**src/rtl/lu_pkg.sv**
```systemverilog
`default_nettype none
// ============================================================================
//  Module      : lu_pkg
//  Description : Shared definitions for the bit-serial logic unit: op-code
//                encoding and controller state encoding.
//  Revision    : 1.0 - initial release
// ============================================================================
package lu_pkg;

    // Per-bit function selected by the 2-bit op code
    localparam logic [1:0] LU_OP_AND = 2'b00;
    localparam logic [1:0] LU_OP_OR  = 2'b01;
    localparam logic [1:0] LU_OP_XOR = 2'b10;
    localparam logic [1:0] LU_OP_NOT = 2'b11;

    // Controller states, explicitly encoded
    typedef enum logic [1:0] {
        S_IDLE = 2'd0,
        S_RUN  = 2'd1,
        S_DONE = 2'd2
    } lu_state_t;

endpackage : lu_pkg
`default_nettype wire

```
**src/rtl/lu_bit_cell.sv**
```systemverilog
`default_nettype none
// ============================================================================
//  Module      : lu_bit_cell
//  Description : Combinational 1-bit logic cell. Computes AND / OR / XOR of
//                the two input bits, or the inverse of i_a, as chosen by i_op.
//  Revision    : 1.0 - initial release
// ============================================================================
module lu_bit_cell
    import lu_pkg::*;
(
    input  logic       i_a,
    input  logic       i_b,
    input  logic [1:0] i_op,
    output logic       o_out
);

    // Select the per-bit function; i_b is don't-care for the NOT op
    always_comb begin
        o_out = 1'b0;
        case (i_op)
            LU_OP_AND: o_out = i_a & i_b;
            LU_OP_OR:  o_out = i_a | i_b;
            LU_OP_XOR: o_out = i_a ^ i_b;
            LU_OP_NOT: o_out = ~i_a;
            default:   o_out = 1'b0;
        endcase
    end

endmodule : lu_bit_cell
`default_nettype wire

```
**src/rtl/serial_logic_unit.sv**
```systemverilog
`default_nettype none
// ============================================================================
//  Module      : serial_logic_unit
//  Description : Bit-serial WIDTH-bit logic unit. Accepts two operands and an
//                op code over a valid/ready handshake, feeds one bit per cycle
//                (LSB first) through a single lu_bit_cell, and returns the
//                assembled result over an output valid/ready handshake.
//                Optional feature macro: SERIAL_LOGIC_ZERO_FLAG_EN adds a
//                'zero' output flagging an all-zero result while out_valid.
//  Revision    : 1.0 - initial release
// ============================================================================
module serial_logic_unit
    import lu_pkg::*;
#(
    parameter int WIDTH = 8
) (
    input  logic             clk,
    input  logic             reset,
    input  logic             in_valid,
    output logic             in_ready,
    input  logic [WIDTH-1:0] a,
    input  logic [WIDTH-1:0] b,
    input  logic [1:0]       op,
    output logic             out_valid,
    input  logic             out_ready,
    output logic [WIDTH-1:0] result,
    output logic             busy
`ifdef SERIAL_LOGIC_ZERO_FLAG_EN
    ,
    output logic             zero
`endif
);

    // Counter must hold WIDTH-1; a single-bit counter is kept for WIDTH=1
    localparam int              c_cnt_w    = (WIDTH > 1) ? $clog2(WIDTH) : 1;
    localparam logic [c_cnt_w-1:0] c_cnt_last = c_cnt_w'(WIDTH - 1);

    lu_state_t          r_state;
    logic [WIDTH-1:0]   r_a_sh;
    logic [WIDTH-1:0]   r_b_sh;
    logic [1:0]         r_op;
    logic [c_cnt_w-1:0] r_cnt;
    logic [WIDTH-1:0]   r_result;
    logic               r_in_ready;
    logic               r_out_valid;
    logic               r_busy;

    logic               w_bit;
    logic [WIDTH-1:0]   w_result_next;

    // Single shared cell evaluates the current LSB pair
    lu_bit_cell u_cell (
        .i_a   (r_a_sh[0]),
        .i_b   (r_b_sh[0]),
        .i_op  (r_op),
        .o_out (w_bit)
    );

    // New bit enters at the MSB so that after WIDTH shifts bit i lands at i
    generate
        if (WIDTH == 1) begin : g_shift_w1
            assign w_result_next = w_bit;
        end else begin : g_shift_wn
            assign w_result_next = {w_bit, r_result[WIDTH-1:1]};
        end
    endgenerate

    // Controller: accept in IDLE, shift WIDTH times in RUN, present in DONE
    always_ff @(posedge clk or posedge reset) begin
        if (reset) begin
            r_state     <= S_IDLE;
            r_a_sh      <= '0;
            r_b_sh      <= '0;
            r_op        <= LU_OP_AND;
            r_cnt       <= '0;
            r_result    <= '0;
            r_in_ready  <= 1'b1;
            r_out_valid <= 1'b0;
            r_busy      <= 1'b0;
        end else begin
            case (r_state)
                S_IDLE: begin
                    if (in_valid) begin
                        r_a_sh     <= a;
                        r_b_sh     <= b;
                        r_op       <= op;
                        r_cnt      <= '0;
                        r_result   <= '0;
                        r_in_ready <= 1'b0;
                        r_busy     <= 1'b1;
                        r_state    <= S_RUN;
                    end
                end
                S_RUN: begin
                    r_a_sh   <= r_a_sh >> 1;
                    r_b_sh   <= r_b_sh >> 1;
                    r_result <= w_result_next;
                    r_cnt    <= r_cnt + c_cnt_w'(1);
                    if (r_cnt == c_cnt_last) begin
                        r_out_valid <= 1'b1;
                        r_state     <= S_DONE;
                    end
                end
                S_DONE: begin
                    // Result is held; going to IDLE never accepts in the same cycle
                    if (out_ready) begin
                        r_out_valid <= 1'b0;
                        r_busy      <= 1'b0;
                        r_in_ready  <= 1'b1;
                        r_state     <= S_IDLE;
                    end
                end
                default: begin
                    r_out_valid <= 1'b0;
                    r_busy      <= 1'b0;
                    r_in_ready  <= 1'b1;
                    r_state     <= S_IDLE;
                end
            endcase
        end
    end

    assign in_ready  = r_in_ready;
    assign out_valid = r_out_valid;
    assign busy      = r_busy;
    assign result    = r_result;

`ifdef SERIAL_LOGIC_ZERO_FLAG_EN
    logic r_any_one;

    // Sticky flag: remembers whether any produced bit of this op was 1
    always_ff @(posedge clk or posedge reset) begin
        if (reset) begin
            r_any_one <= 1'b0;
        end else if (r_state == S_IDLE && in_valid) begin
            r_any_one <= 1'b0;
        end else if (r_state == S_RUN && w_bit) begin
            r_any_one <= 1'b1;
        end
    end

    assign zero = r_out_valid & ~r_any_one;
`endif

endmodule : serial_logic_unit
`default_nettype wire

```
**config.mk**
```make
export PLATFORM = ihp-sg13g2
export DESIGN_NAME = serial_logic_unit
export DESIGN_NICKNAME = d
export VERILOG_FILES = /design/src/rtl/lu_pkg.sv /design/src/rtl/lu_bit_cell.sv /design/src/rtl/serial_logic_unit.sv
export SDC_FILE = /design/constraint.sdc
export NUM_CORES = 1
export LEC_CHECK = 0
export ABC_AREA = 0
export BUFFER_PORTS_ARGS = -buffer_cell sg13g2_buf_4
export CAP_MARGIN = 10
export CORE_MARGIN = 20
export CORE_UTILIZATION = 49
export DETAILED_ROUTE_END_ITERATION = 16
export GPL_TIMING_DRIVEN = 0
export PLACE_DENSITY = 0.77
export SLEW_MARGIN = 10
export SYNTH_ARGS = -nofsm -noshare
export SYNTH_HDL_FRONTEND = slang
export SYNTH_SLANG_ARGS = --single-unit
```
**constraint.sdc**
```tcl
create_clock -name clk -period 1.05 [get_ports clk]
set_clock_uncertainty 0.2 [all_clocks]
set_input_delay 0.0525 -clock clk [delete_from_list [all_inputs] [get_ports clk]]
set_output_delay 0.0525 -clock clk [all_outputs]
set_load 0.005 [all_outputs]
```
**ihp-sg13g2_excerpts/config.mk**
```make
# Some lines of ihp-sg13g2/config.mk
# A value set with ?= is a default, which the design's own settings replace.
export DONT_USE_CELLS += \
sg13g2_lgcp_1 \
sg13g2_sighold \
sg13g2_slgcp_1 \
sg13g2_dfrbp_2
export CORE_MARGIN ?= 17.5
export PLACE_DENSITY ?= 0.65
export MIN_ROUTING_LAYER    ?= Metal2
export MAX_ROUTING_LAYER    ?= Metal5
```
**ihp-sg13g2_excerpts/tech.lef**
```lef
# Some lines of ihp-sg13g2/lef/sg13g2_tech.lef
LAYER Metal2
  TYPE ROUTING ;
  DIRECTION VERTICAL ;
  PITCH 0.48 ;
  WIDTH 0.20 ;
END Metal2
LAYER Metal3
  TYPE ROUTING ;
  DIRECTION HORIZONTAL ;
  PITCH 0.42 ;
  WIDTH 0.20 ;
END Metal3
LAYER Metal4
  TYPE ROUTING ;
  DIRECTION VERTICAL ;
  PITCH 0.48 ;
  WIDTH 0.20 ;
END Metal4
LAYER Metal5
  TYPE ROUTING ;
  DIRECTION HORIZONTAL ;
  PITCH 0.42 ;
  WIDTH 0.20 ;
END Metal5
# Some lines of ihp-sg13g2/lef/sg13g2_stdcell.lef
SITE CoreSite
  CLASS CORE ;
  SIZE 0.48 BY 3.78 ;
END CoreSite
```
**ihp-sg13g2_excerpts/setRC.tcl**
```tcl
# Some lines of ihp-sg13g2/setRC.tcl
# Resistance in kohm and capacitance in pF, per um of wire. Final timing uses extracted values instead.
set_layer_rc -layer Metal2 -resistance 2.53519E-03 -capacitance 1.69121E-04
set_layer_rc -layer Metal3 -resistance 1.54329E-03 -capacitance 1.82832E-04
set_layer_rc -layer Metal4 -resistance 6.31424E-04 -capacitance 1.66454E-04
set_layer_rc -layer Metal5 -resistance 6.84051E-04 -capacitance 8.57431E-05
set_wire_rc -signal -resistance 2.07259E-03 -capacitance 1.73072E-04
set_wire_rc -clock -resistance 2.48603E-03 -capacitance 1.44812E-04
```
**ihp-sg13g2_excerpts/cells.lib**
```liberty
/* An excerpt, not the whole library; the values are those that the flow read. It holds, for a
   selection of cell families, the type with the most instances after synthesis of run 1. It also
   covers part of the worst setup path after layout of run 1. Some of that path's arcs have their
   delay table, with only the index points near the path's slews and loads. Further tables are
   examples, with their first few index points only. Other cells, attributes and tables are omitted.
   */
/* ihp-sg13g2/lib/sg13g2_stdcell_typ_1p20V_25C.lib */
library (sg13g2_stdcell_typ_1p20V_25C) {
  delay_model : table_lookup;
  capacitive_load_unit (1,pf);
  leakage_power_unit : "1pW";
  time_unit : "1ns";
  voltage_unit : "1V";
  nom_temperature : 25;
  nom_voltage : 1.2;
  operating_conditions (sg13g2_stdcell_typ_1p20V_25C) {
    process : 1;
    temperature : 25;
    voltage : 1.2;
  }
  power_lut_template (POWER_7x7ds1) {
    variable_1 : input_transition_time;
    variable_2 : total_output_net_capacitance;
  }
  lu_table_template (TIMING_DELAY_7x7ds1) {
    variable_1 : input_net_transition;
    variable_2 : total_output_net_capacitance;
  }
  power_lut_template (passive_POWER_7x1ds1) {
    variable_1 : input_transition_time;
  }
  cell (sg13g2_a22oi_1) {
    area : 10.8486;
    cell_leakage_power : 138.865;
    pin (Y) {
      direction : "output";
      function : "!((A1*A2)+(B1*B2))";
      max_capacitance : 0.3;
    }
    pin (A1) {
      direction : "input";
      capacitance : 0.00310361;
      rise_capacitance : 0.00308057;
      fall_capacitance : 0.00312665;
    }
    pin (A2) {
      direction : "input";
      capacitance : 0.00309569;
      rise_capacitance : 0.00314706;
      fall_capacitance : 0.00304433;
    }
    pin (B1) {
      direction : "input";
      capacitance : 0.00303787;
      rise_capacitance : 0.00317505;
      fall_capacitance : 0.0029007;
    }
    pin (B2) {
      direction : "input";
      capacitance : 0.00301539;
      rise_capacitance : 0.00307879;
      fall_capacitance : 0.002952;
    }
  }
  cell (sg13g2_buf_8) {
    area : 23.5872;
    pin (X) {
      direction : "output";
      function : "A";
      max_capacitance : 2.4;
      timing () {
        related_pin : "A";
        timing_sense : positive_unate;
        timing_type : combinational;
        cell_fall (TIMING_DELAY_7x7ds1) {
          index_1 ("0.0186, 0.0966");
          index_2 ("0.001, 0.1872, 0.312");
          values ( \
            "0.0630408, 0.128584, 0.164302", \
            "0.100198, 0.166951, 0.202729" \
          );
        }
      }
    }
    pin (A) {
      direction : "input";
      capacitance : 0.00856578;
      rise_capacitance : 0.00870885;
      fall_capacitance : 0.00842272;
    }
  }
  cell (sg13g2_dfrbpq_1) {
    area : 48.9888;
    cell_leakage_power : 510.516;
    pin (Q) {
      direction : "output";
      function : "IQ";
      max_capacitance : 0.3;
    }
    pin (CLK) {
      direction : "input";
      capacitance : 0.00276968;
      rise_capacitance : 0.00296935;
      fall_capacitance : 0.00253673;
      internal_power () {
        rise_power (passive_POWER_7x1ds1) {
          index_1 ("0.0186, 0.0966");
          values ( \
            "0.0110468, 0.0106605" \
          );
        }
      }
    }
    pin (D) {
      direction : "input";
      capacitance : 0.00141962;
      rise_capacitance : 0.00140953;
      fall_capacitance : 0.00142972;
    }
    pin (RESET_B) {
      direction : "input";
      capacitance : 0.00508666;
      rise_capacitance : 0.00509659;
      fall_capacitance : 0.00507838;
    }
    ff (IQ,IQN) {
      clear : "RESET_B'";
      clocked_on : "CLK";
      next_state : "D";
    }
  }
  cell (sg13g2_dfrbpq_2) {
    area : 50.8032;
    pin (Q) {
      direction : "output";
      function : "IQ";
      max_capacitance : 0.6;
      timing () {
        related_pin : "CLK";
        timing_sense : non_unate;
        timing_type : rising_edge;
        cell_fall (TIMING_DELAY_7x7ds1) {
          index_1 ("0.0186, 0.0966, 0.174");
          index_2 ("0.001, 0.0468");
          values ( \
            "0.166796, 0.229169", \
            "0.204373, 0.266674", \
            "0.229688, 0.291984" \
          );
        }
      }
    }
    pin (CLK) {
      direction : "input";
      capacitance : 0.00277906;
      rise_capacitance : 0.00297907;
      fall_capacitance : 0.00254571;
    }
    pin (D) {
      direction : "input";
      capacitance : 0.00142328;
      rise_capacitance : 0.00141333;
      fall_capacitance : 0.00143324;
    }
    pin (RESET_B) {
      direction : "input";
      capacitance : 0.00513072;
      rise_capacitance : 0.00514108;
      fall_capacitance : 0.00512209;
    }
    ff (IQ,IQN) {
      clear : "RESET_B'";
      clocked_on : "CLK";
      next_state : "D";
    }
  }
  cell (sg13g2_inv_1) {
    area : 5.4432;
    cell_leakage_power : 63.0032;
    pin (Y) {
      direction : "output";
      function : "!(A)";
      max_capacitance : 0.3;
    }
    pin (A) {
      direction : "input";
      capacitance : 0.00286745;
      rise_capacitance : 0.0029192;
      fall_capacitance : 0.00281571;
    }
  }
  cell (sg13g2_mux2_1) {
    area : 18.144;
    cell_leakage_power : 246.339;
    pin (X) {
      direction : "output";
      function : "(!S*A0)+(S*A1)";
      max_capacitance : 0.3;
      timing () {
        related_pin : "A0";
        timing_sense : positive_unate;
        timing_type : combinational;
        cell_fall (TIMING_DELAY_7x7ds1) {
          index_1 ("0.0186, 0.0966, 0.174");
          index_2 ("0.001, 0.0234");
          values ( \
            "0.0971854, 0.171616", \
            "0.128783, 0.204304", \
            "0.152721, 0.23051" \
          );
        }
      }
      internal_power () {
        related_pin : "S";
        rise_power (POWER_7x7ds1) {
          index_1 ("0.0186, 0.0966");
          index_2 ("0.001, 0.0234");
          values ( \
            "0.00907677, 0.00945737", \
            "0.00898543, 0.00934673" \
          );
        }
      }
    }
    pin (A0) {
      direction : "input";
      capacitance : 0.00278055;
      rise_capacitance : 0.00282301;
      fall_capacitance : 0.00273808;
    }
    pin (A1) {
      direction : "input";
      capacitance : 0.00288461;
      rise_capacitance : 0.0029269;
      fall_capacitance : 0.00284232;
    }
    pin (S) {
      direction : "input";
      capacitance : 0.00505031;
      rise_capacitance : 0.00509659;
      fall_capacitance : 0.00500403;
    }
  }
  cell (sg13g2_nand2b_2) {
    area : 14.5152;
    pin (Y) {
      direction : "output";
      function : "!(!A_N*B)";
      max_capacitance : 0.6;
      timing () {
        related_pin : "A_N";
        timing_sense : positive_unate;
        timing_type : combinational;
        cell_fall (TIMING_DELAY_7x7ds1) {
          index_1 ("0.0186, 0.0966");
          index_2 ("0.001, 0.0468, 0.078");
          values ( \
            "0.0842136, 0.188233, 0.254974", \
            "0.122387, 0.226631, 0.293458" \
          );
        }
      }
    }
    pin (A_N) {
      direction : "input";
      capacitance : 0.00219968;
      rise_capacitance : 0.00223209;
      fall_capacitance : 0.00216728;
    }
    pin (B) {
      direction : "input";
      capacitance : 0.00561566;
      rise_capacitance : 0.00570838;
      fall_capacitance : 0.00552294;
    }
  }
}
```
# The excerpt's cells in the synthesized netlist of run 1
synth_cell_usage:
  columns: ["cell_type", "count", "total_area_um2"]
  rows:
  - ["dfrbpq_1", 34, 1665.6]
  - ["mux2_1", 31, 562.5]
  - ["inv_1", 14, 76.2]
  - ["a22oi_1", 10, 108.5]
  - ["buf_8", 3, 70.8]
  - ["nand2b_2", 1, 14.5]
  - ["types not in the excerpt (14)", 36, 372.0]
  - ["total", 129, 2870.0]

# Cell delays on the worst setup path of the routed design of run 1
# Loads are pin plus wire capacitance. Wire resistance can move a delay away from a plain table lookup.
layout_path_start:
  path_kind: "reg-to-reg"
  launch_clk_at_ns: 0.2137
layout_arcs:
  columns: ["cell_type", "pins", "edges", "wire_delay_in_ns", "input_transition_ns", "load_cap_pF", "arc_delay_ns"]
  rows:
  - ["dfrbpq_2", "CLK to Q", "rise to fall", 0.0000, 0.0393, 0.0163, 0.1975]
  - ["nand2b_2", "A_N to Y", "fall to fall", 0.0001, 0.0378, 0.0169, 0.1296]
  - ["buf_8", "A to X", "fall to fall", 0.0003, 0.0682, 0.0400, 0.1005]
  - ["buf_16", "A to X", "fall to fall", 0.0003, 0.0309, 0.0309, 0.0742]
  - ["buf_16", "A to X", "fall to fall", 0.0004, 0.0220, 0.0618, 0.0748]
  - ["mux2_1", "S to X", "fall to fall", 0.0026, 0.0271, 0.0047, 0.1225]
  - ["mux2_1", "A0 to X", "fall to fall", 0.0000, 0.0393, 0.0052, 0.1197]
layout_path_end:
  t_arrival_ns: 1.0364
  t_required_ns: 0.9549
  path_slack_ns: -0.0815

==> impl_results.md, run 1 <==
* Filler cells at roughly 190
* Setup ws final at -0.0815 ns
* Initial antenna violation count at 0
* Switching Power at 0.00124 W
* Final worst-path cycle share at 1.08
* Port Buf Inserts at 32
* Worst Path Required at approximately 0.95 ns
* Avg Cell Area, Syn at ~22 sq um
* CP Class: flop to flop
* Commonest non-fill, non-tap cells in the layout: 42 x buf_4, 31 x mux2_1, 30 x dfrbpq_1
* Pint at roughly 0.0043 W
* Place WS at -0.621 ns
* First-pass GRT wire length at around 9.0 mm
* Die height at approximately 120 um
* Routed WL at 5.58 mm
* Yosys top cell by area: dfrbpq_1
* Ant. Diodes at 0
* Final setup fails at 25
* H-Tree Level Count at 3
* Skew-Pair Late Insertion Delay at between 0.2 and 0.25 ns
* Die area at 13600 sq um
* Placeable Area at about 5500 sq um
* Final Critical Period at about 1.1 ns
* Synth Instances at 129
* Worst R2R Path Depth at 6
* GRT Util Overall at 0.0597
* Clock-pin slew on the worst setup and hold paths at around 0.040 ns
* Total CTS buffers at 9
* First drt pass iteration count at 4
* Final core utilization at 0.777
* DRC viols at 0
* Hold crit path type: input pin to asynchronous set/reset pin
* Synth area leaders: dfrbpq_1 58%, mux2_1 20%, a22oi_1 3.8%, inv_1 2.7%, o21ai_1 2.5%
* DRT antenna net count at 0
* Comb power frac at 0.381
* Top cell type's share of synthesized area at 0.580
* Top fanout value on the critical path at 7
* Worst vdd ir at 5.97 mV
* Clock power frac at 0.118
* Nets at 233
* DP Wirelength at 3.81 mm
* Total negative setup slack at -0.959 ns
* FF+latch area at between 1500 and 2000 sq um
* Wl on Metal2 at 3.10 mm
* Clk buf depth at 2
* Layout cell share with drive strength beyond 1 at 0.307
* Metal3 wire length at about 2.4 mm
* Clk sinks at 34
* Row count at 19
* Fin area at 4260 sq um
* Run status: complete, but fails checks
* Yosys reg bits at 34
* Crit path capture type: flop
* Ys flop type: dfrbpq_1
* RSZ-0062 raised after global routing: true
* Multi-input gate area at 1010 sq um
* Most common cell after layout, fill and taps aside: buf_4
* Number of global-route vias before repair at approximately 1400
* Tap cell count at 0
* Fin. max-slew vios at 0
* Failing checks: negative setup slack
* Iteration-0 DRC Markers at 67
* Worst-Margin Slew at 0.234 ns
* Final Hold Fails at 0
* Die X at between 100 and 150 um
* Clock root buffer: buf_4
* Placed inst area at ~3400 sq um
* Max-fanout violation count at 0
* Net Sw Frac at 0.226
* Remaining Overflow, GRT at 0
* Via count at about 1200
* PD cells at 1290 nW/um^2
* Register area share after synthesis at 0.580
* Max_cap viols at 0
* Netlist Area Pre-Place at around 2900 sq um
* P&R area growth vs syn at 48.4%
* Metal4 WL post-DR at 86 um
* Routed len/inst at approximately 26 um
* Register share of total power at 0.501
* Pleak at 126 nW
* CTS tree: built
* Relative slew margins at 0.907
* Synthesized Nets at around 150
* YS warnings at 1
* Largest net degree at the start of global routing at 9
* Initial Util at 0.524
* Critical Path AT at between 1 and 1.5 ns
* Placer Congestion at slightly above 0.5
* Via density per instance at slightly below 6
* Yosys cell types at 20
* CP startpoint kind: flop
* Fmax at between 800 and 900 MHz
* Worst hold margin at 0.0113 ns
* I/O pins at 33
[repair_timing]
action	in CTS	in global routing
setup buffers	7	5
endpoints found under the setup margin	30	32
hold buffers	21	0
endpoints found under the hold margin	23	0
cloned	0	0
gates resized for setup	25	14
pin swaps	9	5
[cell type report]
cell class | instances | area share
Clock inverter | 6 | 0.00767
Buffer | 4 | 0.0353
Inverter | 14 | 0.0179
Multi-Input combinational cell | 74 | 0.237
Clock buffer | 9 | 0.0307
Timing Repair Buffer | 74 | 0.279
Sequential cell | 34 | 0.393
[worst paths after layout]
path,start,slack [ns],endpoint
worst min register to register,in_ready$_DFFE_PP1P_,0.11,in_ready$_DFFE_PP1P_
worst min-delay path,reset,0.01,result[7]$_DFFE_PP0P_
max in group asynchronous,reset,0.23,r_op[0]$_DFFE_PP0P_
min in group clk,in_valid,0.08,r_a_sh[0]$_DFFE_PP0P_
worst max-delay path,r_state[1]$_DFFE_PP0P_,-0.08,r_a_sh[6]$_DFFE_PP0P_
worst max register to register,r_state[1]$_DFFE_PP0P_,-0.08,r_a_sh[6]$_DFFE_PP0P_
[sequential cells by signal (all words and copies together), names as in the netlist]
name,flops
busy,1
in_ready,1
out_valid,1
r_a_sh,8
r_b_sh,8
r_cnt,3
r_op,2
r_state,2
result,8
[critical path, cell delays in order, from the launching register on]
cell	delay [ns]
dfrbpq_2	0.20
nand2b_2	0.13
buf_8	0.10
buf_16	0.07
buf_16	0.07
mux2_1	0.12
mux2_1	0.12
[power groups by stage]
stage / Combinational [W] / Clock (W) / Sequential [W]
floorplan: 0.00111 / 0 / 0.00268
global placement: 0.00147 / 0 / 0.00273
detailed placement: 0.00155 / 0 / 0.00275
CTS: 0.00194 / 0.000655 / 0.00274
global route: 0.00225 / 0.000715 / 0.00280
finish: 0.00210 / 0.000652 / 0.00276
[routing by layer]
metal,GRT usage,part of all wire,vias up
Metal4,0,0.015,0
Metal1,-,-,643
Metal2,0.156,0.56,581
Metal3,0.0916,0.43,15
Metal5,0,0,-
[through the flow]
stage | total power (W) | instances
final | 0.00550 | 215
after CTS | 0.00533 | 212
after floorplan | 0.00379 | 129
after detailed placement | 0.00431 | 171
after global placement | 0.00420 | 161
after global routing | 0.00576 | 215
[cell usage after synthesis (2+ instances only)]
master	n
dfrbpq_1	34
mux2_1	31
inv_1	14
a22oi_1	10
o21ai_1	8
nand2_1	4
nor2_1	4
a21o_1	3
a21oi_1	3
buf_8	3
or2_1	3
and3_1	2
nand3_1	2
nor2b_1	2
[cell families (layout without fill, tap and decap cells)]
| family | count (synthesis) | in the layout | synth area share |
|---|---|---|---|
| compound gates | 24 | 24 | 0.0858 |
| buf+inv | 21 | 107 | 0.0778 |
| flops | 34 | 34 | 0.580 |
| mux | 31 | 31 | 0.196 |
| simple gates | 19 | 19 | 0.0601 |
No activity file was read; power rests on OpenSTA's default activity.
==> run 2: changes to the inputs <==
Settings changed: BUFFER_PORTS_ARGS -buffer_cell sg13g2_buf_4 to not set, CAP_MARGIN 10 to 20, CORE_UTILIZATION 49 to 54, DONT_BUFFER_PORTS set to 1, PLACE_DENSITY 0.77 to 0.76, RECOVER_POWER set to 25.
==> run 2 against run 1 <==
Final area shrank 10%. Register-to-register slack about the same. Hold slack gained 0.020 ns. The run still ends with negative setup slack unresolved. Fmax fell by 1.3%. Largest cell class unchanged. Wire length rose by 3.8%. Clock power about the same. Final cell count down 15%. Sequential share of layout area grew 4.4 points. Flip-flop and latch count did not move. Critical path type unchanged. Worst setup slack lost 0.015 ns. Critical endpoint unchanged. Die area shrank 6.1%.
==> impl_results.md, run 2 (synthesis gave the netlist of run 1 again) <==
* Clock root buffer: buf_4
* Skew-Pair Late Insertion Delay at 0.22 ns (about the same)
* DP Wirelength at 3.70 mm (-2.9%)
* Total negative setup slack at -1.29 ns (-0.335 ns)
* Fmax at 872 MHz (-1.3%)
* Worst hold stages at 4
* First-pass GRT wire length at 8.38 mm (-6.4%)
* H-Tree Level Count at 3 (unchanged)
* Crit-path cells: nand2b_2 -> buf_8 -> buf_16 -> buf_16 -> mux2_1 -> mux2_1
* Clk buf depth at 2 (unchanged)
* Routed WL at 5.79 mm (+3.8%)
* P&R area growth vs syn at 33.3%
* GRT Util Overall at 0.0624 (+0.00269)
* Most common cell after layout, fill and taps aside: mux2_1
* Final core utilization at 0.776 (-0.00129)
* Routed len/inst at 31.6 um (+22%)
* Nets at 201 (-14%)
* Relative slew margins at 0.908 (about the same)
* Via count at 1162 (-6.2%)
* Pleak at 112 nW (-11%)
* Max-fanout violation count at 0 (unchanged)
* Max_cap viols at 0 (unchanged)
* Hold crit path type: input pin to flop
* Largest net degree at the start of global routing at 9 (unchanged)
* Placed instance count at 139 (-19%)
* Worst-Margin Slew at 0.232 ns (-0.00189 ns)
* Row count at 18 (-1)
* Critical Path AT at 1.05 ns (about the same)
* CP startpoint kind: flop
* Die height at 113 um (-3.1%)
* Finished Layout Cells at 183 (-15%)
* Pint at 0.00413 W (-3.1%)
* Top fanout value on the critical path at 7 (unchanged)
* Metal4 WL post-DR at 92 um (+7.0%)
* Final setup fails at 26 (+4.0%)
* Setup ws final at -0.0963 ns (-0.0149 ns)
* Clock-pin slew on the worst setup and hold paths at 0.04 ns (about the same)
* Crit path capture type: flop
* Placeable Area at 4930 sq um (-10%)
* Worst r2r src: r_state[1]$_DFFE_PP0P_
* CTS tree: built
* Clock power frac at 0.121 (+0.003)
* Wl on Metal2 at 3.42 mm (+11%)
* PD cells at 1410 nW/um^2 (+9.0%)
* Final worst-path cycle share at 1.09 (+0.0141)
* Final Critical Period at 1.15 ns (+0.0149 ns)
* CP Depth at 6 (unchanged)
* Placer Congestion at 0.483 (-3.9%)
* Via density per instance at 6.35 (+10%)
* Number of global-route vias before repair at 1228 (-12%)
* Flop2flop setup slack at -0.1 ns (about the same)
* Worst Path Required at 0.95 ns (about the same)
* Clk sinks at 34 (unchanged)
* Fin. max-slew vios at 0 (unchanged)
* First drt pass iteration count at 4 (unchanged)
* Crit path from: r_state[1]$_DFFE_PP0P_
* Switching Power at 0.00126 W (+1.1%)
* HP Start: in_valid
* Metal3 wire length at 2.27 mm (-5.1%)
* Final Hold Fails at 0 (unchanged)
* Layout cell share with drive strength beyond 1 at 0.180 (-0.127)
* Worst R2R Path Depth at 6 (unchanged)
* Ant. Diodes at 0 (unchanged)
* Die X at 113 um (-3.1%)
* Commonest non-fill, non-tap cells in the layout: 31 x mux2_1, 30 x dfrbpq_1, 21 x dlygate4sd3_1
* Iteration-0 DRC Markers at 58 (-13%)
* DRC viols at 0 (unchanged)
* CP bufs+invs at 3 (unchanged)
* DRT antenna net count at 0 (unchanged)
* Total CTS buffers at 9 (unchanged)
* CP max stage cell: dfrbpq_2
* Initial Util at 0.582 (+0.0584)
* Comb power frac at 0.362 (-0.019)
* I/O pins at 33 (unchanged)
* Remaining Overflow, GRT at 0 (unchanged)
* Die area at 12700 sq um (-6.1%)
* Run status: complete, but fails checks
* CP Class: flop to flop
* Initial antenna violation count at 0 (unchanged)
* Tap cell count at 0 (unchanged)
* Worst vdd ir at 15.2 mV (+150%)
* Register share of total power at 0.518 (+0.017)
* Failing checks: negative setup slack
* Top Family by Delay on Critical Path: buffers and inverters
* Crit-path max cell delay at 0.20 ns (about the same)
* Net Sw Frac at 0.234 (+0.00750)
* RSZ-0062 raised after global routing: true
* Port Buf Inserts at 0 (-100%)
==> run 2: cell count changes in the layout (fill, tap and decap cells not counted) <==
cell     before  now
buf_1        11   10
nand2_2       1    0
buf_16        8    9
nor2b_1       1    2
nand2_1       3    4
nor2b_2       1    0
buf_4        42   10
==> run 2: worst paths after layout <==
check / to
worst max-delay path: r_a_sh[6]$_DFFE_PP0P_
worst min-delay path: r_a_sh[1]$_DFFE_PP0P_
worst max register to register: r_a_sh[6]$_DFFE_PP0P_
worst min register to register: r_cnt[2]$_DFFE_PP0P_
max in group asynchronous: r_cnt[1]$_DFFE_PP0P_
min in group asynchronous: r_b_sh[6]$_DFFE_PP0P_
==> run 2: worst reg2reg max path, delay by kind of cell, from the launching register on <==
kind / cells / stage delay [ns]
buffers and inverters: 3 / 0.26
muxes: 2 / 0.25
DFF: 1 / 0.20
and+or+nand+nor: 1 / 0.13
==> run 2: timing repair <==
item / in CTS / in global routing
resized for setup: 26 / 14
gates cloned: 0 / 0
setup endpoints to repair: 30 / 48
pin swaps: 4 / 4
hold buffers: 20 / 1
hold endpoints to repair: 25 / 1
setup buffers: 9 / 3
==> run 2: layout make-up <==
type | count | area, sq um
Clock inverter | 6 | 32.7
Fill cell | 174 | 1100
Timing Repair Buffer | 42 | 762
Buffer | 4 | 151
Multi-Input combinational cell | 74 | 1000
Sequential cell | 34 | 1670
Inverter | 14 | 76.2
Clock buffer | 9 | 131
==> run 2: stage by stage <==
stage                     cell area (sq um)  hold WS (ns)  setup slack, ns  total power, W
after floorplan                        2880       -0.0367          -0.0201         0.00379
after global placement                 2880       -0.0335           -0.180         0.00399
after detailed placement               2950       -0.0252           -0.604         0.00410
after CTS                              3720        -0.146           -0.115         0.00517
after global routing                   3830        0.0431           -0.128         0.00561
final                                  3830        0.0316          -0.0963         0.00539
==> run 2: routing by layer <==
metal,part of all wire,up-vias,track usage
Metal5,0,-,0
Metal1,-,582,-
Metal2,0.59,565,0.173
Metal4,0.016,0,0.00115
Metal3,0.39,15,0.0874
==> run 2: power by group through the flow <==
stage	logic (W)	clock network, W	registers (W)
floorplan	0.00111	0	0.00268
global placement	0.00123	0	0.00276
detailed placement	0.00132	0	0.00278
CTS	0.00174	0.000660	0.00277
global route	0.00207	0.000711	0.00283
finish	0.00195	0.000649	0.00279
==> run 3: changes to the inputs <==
Settings changed: CORE_UTILIZATION 54 to 59, GPL_ROUTABILITY_DRIVEN set to 0, PLACE_DENSITY 0.76 to 0.79.
Clock period 1.05 ns to 1.3 ns, I/O delays scaled along.
==> run 3 against run 2 <==
Total power fell by 29%. Largest cell class unchanged. Register-to-register slack improved by 0.14 ns. Hold slack improved by 0.077 ns. Worst setup slack improved by 0.14 ns. Combinational power fell by 37%. Clock power fell by 39%. The flow now finishes without violations.
==> impl_results.md, run 3 (synthesis gave the netlist of run 1 again) <==
* HP Start: r_cnt[2]$_DFFE_PP0P_
* Worst R2R Path Depth at 7 (+1)
* Fmax at 793 MHz (-9.1%)
* Skew-Pair Late Insertion Delay at 0.24 ns (+0.02 ns)
* Initial Util at 0.646 (+0.0642)
* Initial antenna violation count at 0 (unchanged)
* Worst-Margin Slew at 0.239 ns (+0.00707 ns)
* Worst Path Required at 1.22 ns (+0.27 ns)
* Worst hold endpoint: r_cnt[2]$_DFFE_PP0P_
* Crit-path cells: buf_8 -> nand2b_2 -> buf_16 -> buf_16 -> buf_8 -> mux2_1 -> mux2_1
* Top fanout value on the critical path at 8 (+1)
* PD cells at 1090 nW/um^2 (-22%)
* Clk buf depth at 2 (unchanged)
* Remaining Overflow, GRT at 0 (unchanged)
* Nets at 194 (-3.5%)
* CP max stage cell: dfrbpq_1
* Placed inst area at 2940 sq um (-0.37%)
* Hold crit path type: flop to flop
* Clock-pin slew on the worst setup and hold paths at 0.05 ns (about the same)
* Layout cell share with drive strength beyond 1 at 0.119 (-0.0610)
* Clock power frac at 0.103 (-0.018)
* Multi-input gate area at 985 sq um (-1.6%)
* Worst hold stages at 1 (-3)
* Die area at 12000 sq um (-5.5%)
* P&R area growth vs syn at 22.1%
* DRC viols at 0 (unchanged)
* Flop2flop setup slack at 0.04 ns (+0.14 ns)
* Max-fanout violation count at 0 (unchanged)
* Critical Path AT at 1.18 ns (+0.13 ns)
* CTS tree: built
* Register share of total power at 0.578 (+0.060)
* Final worst-path cycle share at 0.970 (-0.122)
* Net Sw Frac at 0.234 (about the same)
* Crit path capture type: flop
* Iteration-0 DRC Markers at 29 (-50%)
* Routed WL at 5.07 mm (-12%)
* DP Wirelength at 3.56 mm (-3.8%)
* Fin. max-slew vios at 0 (unchanged)
* Crit-path max cell delay at 0.19 ns (about the same)
* Port Buf Inserts at 0 (unchanged)
* CP startpoint kind: flop
* Tap cell count at 0 (unchanged)
* GRT Util Overall at 0.0596 (-0.00279)
* Clock root buffer: buf_2
* Final Hold Fails at 0 (unchanged)
* Row count at 17 (-1)
* Worst vdd ir at 10.8 mV (-29%)
* R2r endpoint: r_a_sh[3]$_DFFE_PP0P_
* Final Critical Period at 1.26 ns (+0.115 ns)
* H-Tree Level Count at 3 (unchanged)
* Power Total at 0.00383 W (-29%)
* Via count at 1112 (-4.3%)
* Die height at 110 um (-2.8%)
* FF+latch area at 1670 sq um (-0.43%)
* Comb power frac at 0.319 (-0.043)
* Commonest non-fill, non-tap cells in the layout: 34 x dfrbpq_1, 31 x mux2_1, 22 x dlygate4sd3_1
* CP Class: flop to flop
* Pint at 0.00294 W (-29%)
* Fin area at 3500 sq um (-8.4%)
* Number of global-route vias before repair at 1195 (-2.7%)
* Switching Power at 0.000896 W (-29%)
* Final setup fails at 0 (-100%)
* Total CTS buffers at 9 (unchanged)
* Clk sinks at 34 (unchanged)
* Worst r2r src: r_state[1]$_DFFE_PP0P_
* DRT antenna net count at 0 (unchanged)
* Max_cap viols at 0 (unchanged)
* Relative slew margins at 0.905 (-0.00282)
* I/O pins at 33 (unchanged)
* Via density per instance at 6.32 (-0.50%)
* Die X at 110 um (-2.8%)
* Ant. Diodes at 0 (unchanged)
* First drt pass iteration count at 4 (unchanged)
* Most common cell after layout, fill and taps aside: dfrbpq_1
* Largest net degree at the start of global routing at 9 (unchanged)
* Placeable Area at 4440 sq um (-9.9%)
* Filler cells at 162 (-6.9%)
* First-pass GRT wire length at 7.87 mm (-6.1%)
* Pleak at 90.2 nW (-20%)
* Run status: finished clean
* Routed len/inst at 28.8 um (-9.0%)
==> run 3: how the worst max path moves through the flow <==
stage	start	to	slack, ns	depth (start not counted)
after floorplan	r_state[1]$_DFFE_PP0P_	result[7]$_DFFE_PP0P_	0.23	6
after global placement	reset	r_b_sh[3]$_DFFE_PP0P_	0.06	1
after detailed placement	r_state[1]$_DFFE_PP0P_	r_a_sh[3]$_DFFE_PP0P_	-0.36	8
after CTS	r_state[1]$_DFFE_PP0P_	r_a_sh[3]$_DFFE_PP0P_	0.001	8
after global routing	r_state[1]$_DFFE_PP0P_	r_a_sh[3]$_DFFE_PP0P_	-0.007	7
final	r_state[1]$_DFFE_PP0P_	r_a_sh[3]$_DFFE_PP0P_	0.04	7
==> run 3: power groups by stage <==
stage	clock network, W	registers (W)	logic [W]
2_1_floorplan	0	0.00217	0.000886
3_3_place_gp	0	0.00223	0.000981
3_5_place_dp	0	0.00225	0.00105
4_1_cts	0.000393	0.00222	0.00118
5_1_grt	0.000436	0.00226	0.00131
6_report	0.000394	0.00222	0.00122
==> run 3: layout make-up <==
cell class              instances  area share
plain buffers                   6      0.0394
repair buffers                 33       0.150
inverters                      14      0.0218
clock buffers                   9      0.0233
clock inverters                 6     0.00932
multi-input cells              74       0.281
flip-flops and latches         34       0.475
==> run 3: stage by stage <==
stage                     setup WS [ns]  hold WS (ns)  setup TNS, ns  std cells   util
after floorplan                   0.229       -0.0242              0        129      -
after global placement           0.0649       -0.0194              0        129  0.646
after detailed placement         -0.359      -0.00960          -4.57        139  0.663
after CTS                       0.00144       0.00354              0        176  0.779
after global routing           -0.00676         0.110       -0.00676        176  0.789
final                            0.0388         0.109              0        176  0.789
==> run 3: repair_timing <==
action                                 4_1_cts  5_1_grt
gates resized for setup                     12        4
hold buffers                                21        1
setup endpoints to repair                   28       15
endpoints found under the hold margin       24        3
setup buffers                                1        0
==> run 3: layer usage <==
| metal | global-route usage | wire length (um) | share of wire | vias to the layer above |
|---|---|---|---|---|
| Metal1 | - | - | - | 563 |
| Metal3 | 0.0871 | 2130 | 0.42 | 21 |
| Metal5 | 0 | 0 | 0 | - |
| Metal2 | 0.161 | 2890 | 0.57 | 528 |
| Metal4 | 0 | 51 | 0.010 | 0 |
==> run 3: worst max-delay path, delay by kind of cell, from the launching register on <==
kind | cells | cell delay, ns
flops | 1 | 0.19
buf+inv | 4 | 0.35
simple gates | 1 | 0.16
mux | 2 | 0.24
